[src/rtl/icache_mem_ctrl.sv]
// Instruction-side RAM controller for two cores: round-robin arbitration,
// one outstanding word fetch at a time, abortable while the RAM access is pending.
module icache_mem_ctrl #(
  parameter int WORD_W = 32
) (
  input  logic              CLK,
  input  logic              nRST,
  input  logic [1:0]        iREN,
  input  logic [WORD_W-1:0] iaddr0,
  input  logic [WORD_W-1:0] iaddr1,
  output logic [1:0]        iwait,
  output logic [WORD_W-1:0] iload0,
  output logic [WORD_W-1:0] iload1,
  input  logic              dbusy,
  output logic              ramREN,
  output logic [WORD_W-1:0] ramaddr,
  input  logic [WORD_W-1:0] ramload,
  input  logic              ramready
);

  typedef enum logic [1:0] {IDLE, ISSUE, DONE} state_t;

  state_t            state_reg, state_next;
  logic              grant_reg, grant_next;
  logic              last_grant_reg, last_grant_next;
  logic [WORD_W-1:0] addr_reg, addr_next;
  logic [WORD_W-1:0] data_reg, data_next;

  logic              req_grant;
  logic [WORD_W-1:0] req_addr;
  logic [WORD_W-1:0] held_addr;

  // On a tie the core that did not win last time gets the grant.
  assign req_grant = (iREN == 2'b11) ? ~last_grant_reg : iREN[1];
  assign req_addr  = req_grant ? {iaddr1[WORD_W-1:2], 2'b00} : {iaddr0[WORD_W-1:2], 2'b00};
  assign held_addr = grant_reg ? {iaddr1[WORD_W-1:2], 2'b00} : {iaddr0[WORD_W-1:2], 2'b00};

  always_ff @(posedge CLK or negedge nRST) begin
    if (!nRST) begin
      state_reg      <= IDLE;
      grant_reg      <= 1'b0;
      last_grant_reg <= 1'b1;
      addr_reg       <= '0;
      data_reg       <= '0;
    end else begin
      state_reg      <= state_next;
      grant_reg      <= grant_next;
      last_grant_reg <= last_grant_next;
      addr_reg       <= addr_next;
      data_reg       <= data_next;
    end
  end

  always_comb begin
    state_next      = state_reg;
    grant_next      = grant_reg;
    last_grant_next = last_grant_reg;
    addr_next       = addr_reg;
    data_next       = data_reg;
    unique case (state_reg)
      IDLE: begin
        if (!dbusy && (iREN != 2'b00)) begin
          grant_next = req_grant;
          addr_next  = req_addr;
          state_next = ISSUE;
        end
      end
      ISSUE: begin
        // A withdrawn or redirected request wins over data arriving in the same cycle.
        if (!iREN[grant_reg] || (held_addr != addr_reg)) begin
          state_next = IDLE;
        end else if (ramready) begin
          data_next  = ramload;
          state_next = DONE;
        end
      end
      DONE: begin
        last_grant_next = grant_reg;
        state_next      = IDLE;
      end
      default: state_next = IDLE;
    endcase
  end

  assign ramREN  = (state_reg == ISSUE);
  assign ramaddr = (state_reg == ISSUE) ? addr_reg : '0;
  assign iload0  = data_reg;
  assign iload1  = data_reg;

  for (genvar gi = 0; gi < 2; gi++) begin : g_iwait
    assign iwait[gi] = !((state_reg == DONE) && (grant_reg == 1'(gi)));
  end

endmodule

[config.mk]
export PLATFORM = ihp-sg13g2
export DESIGN_NAME = icache_mem_ctrl
export DESIGN_NICKNAME = d
export VERILOG_FILES = /design/src/rtl/icache_mem_ctrl.sv
export SDC_FILE = /design/constraint.sdc
export NUM_CORES = 1
export LEC_CHECK = 0
export ABC_AREA = 1
export BUFFER_PORTS_ARGS = -buffer_cell sg13g2_buf_2
export CELL_PAD_IN_SITES_DETAIL_PLACEMENT = 1
export CELL_PAD_IN_SITES_GLOBAL_PLACEMENT = 1
export CORE_MARGIN = 22
export CORE_UTILIZATION = 34
export CTS_CLUSTER_SIZE = 4
export DETAILED_ROUTE_END_ITERATION = 10
export PLACE_DENSITY_LB_ADDON = 0.1
export SLEW_MARGIN = 20
export SYNTH_ARGS = -nofsm -noshare
export SYNTH_HDL_FRONTEND = slang
export SYNTH_SLANG_ARGS = --single-unit
export TNS_END_PERCENT = 10
[constraint.sdc]
create_clock -name CLK -period 1.35 [get_ports CLK]
set_clock_uncertainty 0.1 [all_clocks]
set_input_delay 0.2025 -clock CLK [delete_from_list [all_inputs] [get_ports CLK]]
set_output_delay 0.2025 -clock CLK [all_outputs]
set_load 0.01 [all_outputs]
==> impl_metrics.py, run 1 <==
metrics = {
    "synth": {
        "yosysTopAreaCellShare_pct": 37.12,
        "synth.largest_area_cell": "dfrbpq_1",
        "netlist_top_cells_area": "dfrbpq_1 (37%), nand2_1 (16%), nand2_2 (9.7%)",
        "ys_ff_latch": 66,
        "synthDistinctLibCells": 23,
        "syn_area_per_cell_um2": 12.79,
        "syn_area_mm2": 0.008711,
        "synth_cells": 681,
        "synth-seq-area-share_pct": 37.12,
        "synth_warnings": 1,
    },
    "global_routing": {
        "grt_pass1_wl_um": 43170,
        "antenna_found_initial": 0,
        "grt_max_degree": 17,
        "overflow": 0,
        "grt_pass1_vias": 5914,
        "globalRouteTotalUtil_pct": 9.225,
    },
    "placed_design": {
        "io_buffers": 194,
        "dp.cells": 935,
        "gp_congestion": 0.6155,
        "dp.final_hpwl_um": 23100,
    },
    "layout": {
        "layout_common_cells": "buf_2 (205), nand2_1 (171), nand2_2 (99)",
        "layout.cells.non_filler": 1015,
        "largest_register_ffs": 32,
        "insertedDiodeCount": 0,
        "final_core_util_pct": 51.16,
        "nets": 1105,
        "layout-drive-gt1-share_pct": 38.82,
        "syn_to_final_growth_pct": 49.03,
        "final_common_cell": "buf_2",
        "fill_cells": 1843,
    },
    "sta": {
        "finalCriticalPeriod_ns": 1.634,
        "finalHoldViolations": 0,
        "whs_ns": 0.02264,
        "drv_fanout": 1,
        "worst_slew_pin_slew_ns": 0.2746,
        "timing.fmax_mhz": 611.8,
        "layout_worst_path_cycle_share_pct": 121.1,
        "relSlewSlack_pct": 89.05,
        "worst_slack_ns": -0.2844,
        "rsz0062_at_grt": "true",
        "setup_violations": 34,
        "drv_slew": 0,
    },
    "worst_setup_path": {
        "rrSetupSlack_ns": -0.28,
        "critPathMaxFanout": 8,
        "arrival_ns": 1.71,
        "startpoint_type": "flop",
        "rr_startpoint": "grant_reg",
        "r2r-end": "iload0[6]",
        "end_kind": "flop",
        "crit_type": "flop to flop",
        "rr_worst_depth": 17,
        "crit_required_ns": 1.43,
    },
    "run_status": {
        "outcome": "complete, but fails checks",
        "violations": "fanout limit, setup timing",
    },
    "detailed_routing": {
        "drt_iter0_markers": 169,
        "wl_um": 28700,
        "ant_nets": 0,
        "wl_per_cell_um": 28.27,
        "drt_first_pass_iters": 4,
        "viasPerCell": 5.296,
        "drc": 0,
        "vias": 5375,
    },
    "pwr": {
        "ir_worst_vdd_uv": 34240,
        "powerDensity_mw_per_mm2": 539.5,
        "power.leakage_uw": 0.7805,
    },
    "floorplan": {
        "fp.dieH_um": 204.1,
        "start_util_pct": 34.33,
        "die-area_mm2": 0.04164,
        "fp.coreArea_mm2": 0.02538,
        "io_pins": 201,
        "taps": 0,
        "die_w_um": 204.1,
        "rows": 42,
    },
    "hold_path": {
        "min_from": "iaddr1[15]",
        "whs_path_depth": 3,
        "hold_path_class": "primary input to flop",
        "holdPathEnd": "addr_reg[15]",
    },
    "cts": {
        "clock_path_buffers": 2,
        "clockRootBuffer": "buf_8",
        "path_clk_slew_ns": 0.03,
        "htreeDepth": 4,
        "cts_sinks": 66,
        "insertion_delay_ns": 0.30,
        "cts_inserted_buffers": 17,
        "cts_tree": "built",
    },
    "job": {
        "timing.max_cap.violations": 0,
    },
}
layer usage:
layer	routed length (um)	part of all wire [%]	vias to the layer above	global-route usage [%]
Metal3	12500	44	69	14.54
Metal5	0	0	-	0
Metal2	15610	54	2476	23.03
Metal4	580	2.0	0	0.3198
Metal1	-	-	2830	-
worst max-delay path by stage:
stage	startpoint	end	slack [ns]	depth (start not counted)
final	grant_reg	iload0[6]	-0.28	17
after global routing	grant_reg	iload0[14]	-0.45	16
after CTS	grant_reg	iload0[14]	-0.31	16
after detailed placement	grant_reg	iload0[14]	-0.39	15
after global placement	grant_reg	iload0[28]	-0.33	15
after floorplan	grant_reg	iload0[10]	-0.003	14
where the power goes:
part           internal, uW  switching, uW
combinational           704            843
sequential             2810           69.7
clock                  1800            770
critical path, stage by stage, from the launching register on:
cell and delay (ns):
dfrbpq_2 0.22, buf_8 0.10, inv_16 0.04, buf_16 0.07
nand2_2 0.04, nand2_2 0.05, buf_1 0.07, nand2_1 0.06
nand2_2 0.07, nor2_2 0.06, nand2_2 0.06, nor2_2 0.07
nand2_2 0.06, nor2_2 0.09, buf_8 0.13, buf_16 0.09
nand3_1 0.08, nand2_1 0.06
cells by family after synthesis:
group / share of synthesized area [%]
buffers and inverters: 13.02
AO/OA/AOI/OAI: 7.653
XOR/XNOR: 2.666
flip-flops: 37.12
AND/OR/NAND/NOR: 39.46
other: 0.08333
through the flow:
step	power, uW	setup TNS [ns]	setup slack (ns)	cell area, um2
5_1_grt	7320	-14.71	-0.4498	12980
4_1_cts	7006	-9.588	-0.3082	12770
3_5_place_dp	4245	-12.04	-0.3944	10930
3_3_place_gp	4206	-10.47	-0.3304	10930
6_report	7004	-8.821	-0.2844	12980
2_1_floorplan	3712	-0.07303	-0.003244	8738
cell usage after synthesis, drive strengths merged:
cell and count:
nand3 62, nand2 270, o21ai 2, and2 2, nand2b 1, tielo 1, inv 53, a21oi 35
nor2b 3, or4 1, nor2 71, xnor2 16, a22oi 30, buf 68, dfrbpq 66
area by class of cell:
| class | count | area [um2] | area share, % |
|---|---|---|---|
| timing repair buffer | 370 | 4090 | 31.50 |
| clock buffer | 17 | 749.3 | 5.772 |
| clock inverter | 14 | 76.20 | 0.5870 |
| multi-input combinational | 493 | 4496 | 34.63 |
| sequential | 66 | 3237 | 24.93 |
| tie | 2 | 14.52 | 0.1118 |
| inverter | 53 | 319.3 | 2.460 |
timing repair:
| action | CTS | global route |
|---|---|---|
| pin swaps | 23 | 26 |
| setup buffers | 5 | 3 |
| hold endpoints to repair | 41 | 0 |
| gates resized for setup | 39 | 34 |
| setup endpoints to repair | 57 | 59 |
| hold buffers | 41 | 0 |
Power figures use the tool's default switching activity.
==> inputs of run 2 (changes only) <==
CORE_UTILIZATION = 38   (was 34)
clock period = 1.8 ns   (was 1.35 ns; I/O delays follow)
==> impl_metrics.py, run 2 (synthesis results as in run 1) <==
metrics = {
    "hold_path": {
        "min_from": "ramload[21]",
        "whs_path_depth": 3,
        "hold_path_class": "primary input to flop",
        "holdPathEnd": "iload0[21]",
    },
    "detailed_routing": {
        "wl_metal2_um": 13850,
        "top_layer": "Metal4",
        "drt_first_pass_iters": 4,
        "wl_um": 25710,
        "drc": 0,
        "wl_per_cell_um": 28.37,
        "metal4_length_um": 356,
        "viasPerCell": 5.351,
        "drt_iter0_markers": 230,
        "ant_nets": 0,
        "wl_metal3_um": 11500,
        "vias": 4848,
    },
    "sta": {
        "whs_ns": 0.04660,
        "finalCriticalPeriod_ns": 1.633,
        "layout_worst_path_cycle_share_pct": 90.71,
        "drv_slew": 0,
        "finalHoldViolations": 0,
        "timing.fmax_mhz": 612.5,
        "setup_violations": 0,
        "worst_slew_pin_slew_ns": 0.2645,
        "relSlewSlack_pct": 89.45,
        "drv_fanout": 1,
    },
    "global_routing": {
        "grt_max_degree": 17,
        "grt_pass1_vias": 5408,
        "globalRouteTotalUtil_pct": 8.934,
        "antenna_found_initial": 0,
        "grt_pass1_wl_um": 38350,
        "overflow": 0,
    },
    "layout": {
        "final_common_cell": "buf_2",
        "layout.cells.non_filler": 906,
        "insertedDiodeCount": 0,
        "fill_cells": 1673,
        "layout_common_cells": "buf_2 (203), nand2_1 (187), nand2_2 (83)",
        "layout-drive-gt1-share_pct": 37.53,
        "multiInputGateArea_mm2": 0.004373,
        "largest_register_ffs": 32,
        "nets": 996,
        "syn_to_final_growth_pct": 29.22,
        "seqCellArea_mm2": 0.003235,
    },
    "run_status": {
        "outcome": "complete, but fails checks",
        "violations": "fanout limit",
    },
    "job": {
        "timing.max_cap.violations": 0,
    },
    "worst_setup_path": {
        "critPathMaxFanout": 8,
        "path_common_cell": "nand2_1",
        "worst_path_max_delay_cell": "dfrbpq_2",
        "crit_path_max_incr_delay_ns": 0.21,
        "r2r-end": "iload0[24]",
        "rr_startpoint": "grant_reg",
        "end_kind": "flop",
        "path_cells": "buf_16, inv_16, buf_8, nand2_1, nand2_2, xnor2_1, nand2_1, nor2_2, nand2_1, nor2_2, nand3_1, buf_8, buf_2, nand2_1, nand2_1",
        "arrival_ns": 1.70,
        "crit_required_ns": 1.87,
        "startpoint_type": "flop",
        "rrSetupSlack_ns": 0.17,
        "rr_worst_depth": 15,
        "crit_type": "flop to flop",
    },
    "floorplan": {
        "taps": 0,
        "fp.dieH_um": 195.4,
        "die-area_mm2": 0.03818,
        "die_w_um": 195.4,
        "rows": 39,
        "fp.coreArea_mm2": 0.02229,
        "io_pins": 201,
        "start_util_pct": 39.08,
    },
    "placed_design": {
        "dp.cells": 871,
        "gp_congestion": 0.6388,
        "io_buffers": 194,
        "dp.final_hpwl_um": 21860,
    },
    "cts": {
        "cts_inserted_buffers": 17,
        "cts_tree": "built",
        "holdBufCountCts": 0,
        "path_clk_slew_ns": 0.03,
        "insertion_delay_ns": 0.30,
        "cts_sinks": 66,
        "clockRootBuffer": "buf_8",
        "htreeDepth": 4,
        "clock_path_buffers": 2,
    },
    "pwr": {
        "powerDensity_mw_per_mm2": 447.9,
        "power.leakage_uw": 0.6765,
        "ir_worst_vdd_uv": 20180,
    },
}
run 2: cell types whose count changed in the layout (fill, tap and decap cells not counted), moves of 7 or more:
cell,delta
buf_1,-50
buf_16,-7
buf_8,-11
dlygate4sd3_1,-41
nand2_1,+16
nand2_2,-16
nor2_1,+17
nor2_2,-17
run 2: power breakdown:
part | total, uW | internal (uW) | switching [uW]
Sequential | 2160 | 2110 | 48.4
Clock | 1930 | 1350 | 575
Combinational | 957 | 389 | 568
Total | 5040 | 3850 | 1190
run 2: cell type report:
class,count,share of cell area (%)
inverters,53,2.821
flip-flops and latches,66,28.74
multi-input cells,493,38.85
clock buffers,17,6.657
repair buffers,261,22.13
tie cells,2,0.1289
clock inverters,14,0.6770
run 2: worst max-delay path by stage:
stage | to | slack, ns | cells past startpoint | startpoint
finish | iload0[24] | 0.17 | 15 | grant_reg
global placement | iload0[7] | 0.06 | 17 | grant_reg
global route | iload0[27] | -0.006 | 15 | grant_reg
floorplan | iload0[10] | 0.42 | 14 | grant_reg
CTS | iload0[12] | 0.003 | 17 | grant_reg
detailed placement | iload0[12] | 0.004 | 17 | grant_reg
run 2: timing repair:
item,in CTS,in global routing
endpoints found under the setup margin,0,33
resized for setup,0,36
setup buffers,0,4
run 2: metrics by stage:
stage	setup WS [ns]	total power [uW]	instance area, um2	utilization (%)	TNS [ns]
floorplan	0.4157	2776	8718	-	0
global placement	0.06050	3052	10220	45.84	0
detailed placement	0.003627	3087	10220	45.84	0
CTS	0.003445	5035	11040	49.55	0
global route	-0.005801	5255	11260	50.50	-0.01094
finish	0.1672	5042	11260	50.50	0
run 2: per-layer routing:
layer	GRT usage, %	vias up
Metal2	21.91	2179
Metal5	0	-
Metal1	-	2612
Metal4	0.1621	0
Metal3	14.50	57
run 2: critical path, delay by kind of cell, from the launching register on:
family        cells  cell delay, ns
flops             1            0.21
simple gates      9            0.67
xor+xnor          1            0.12
buf+inv           5            0.42
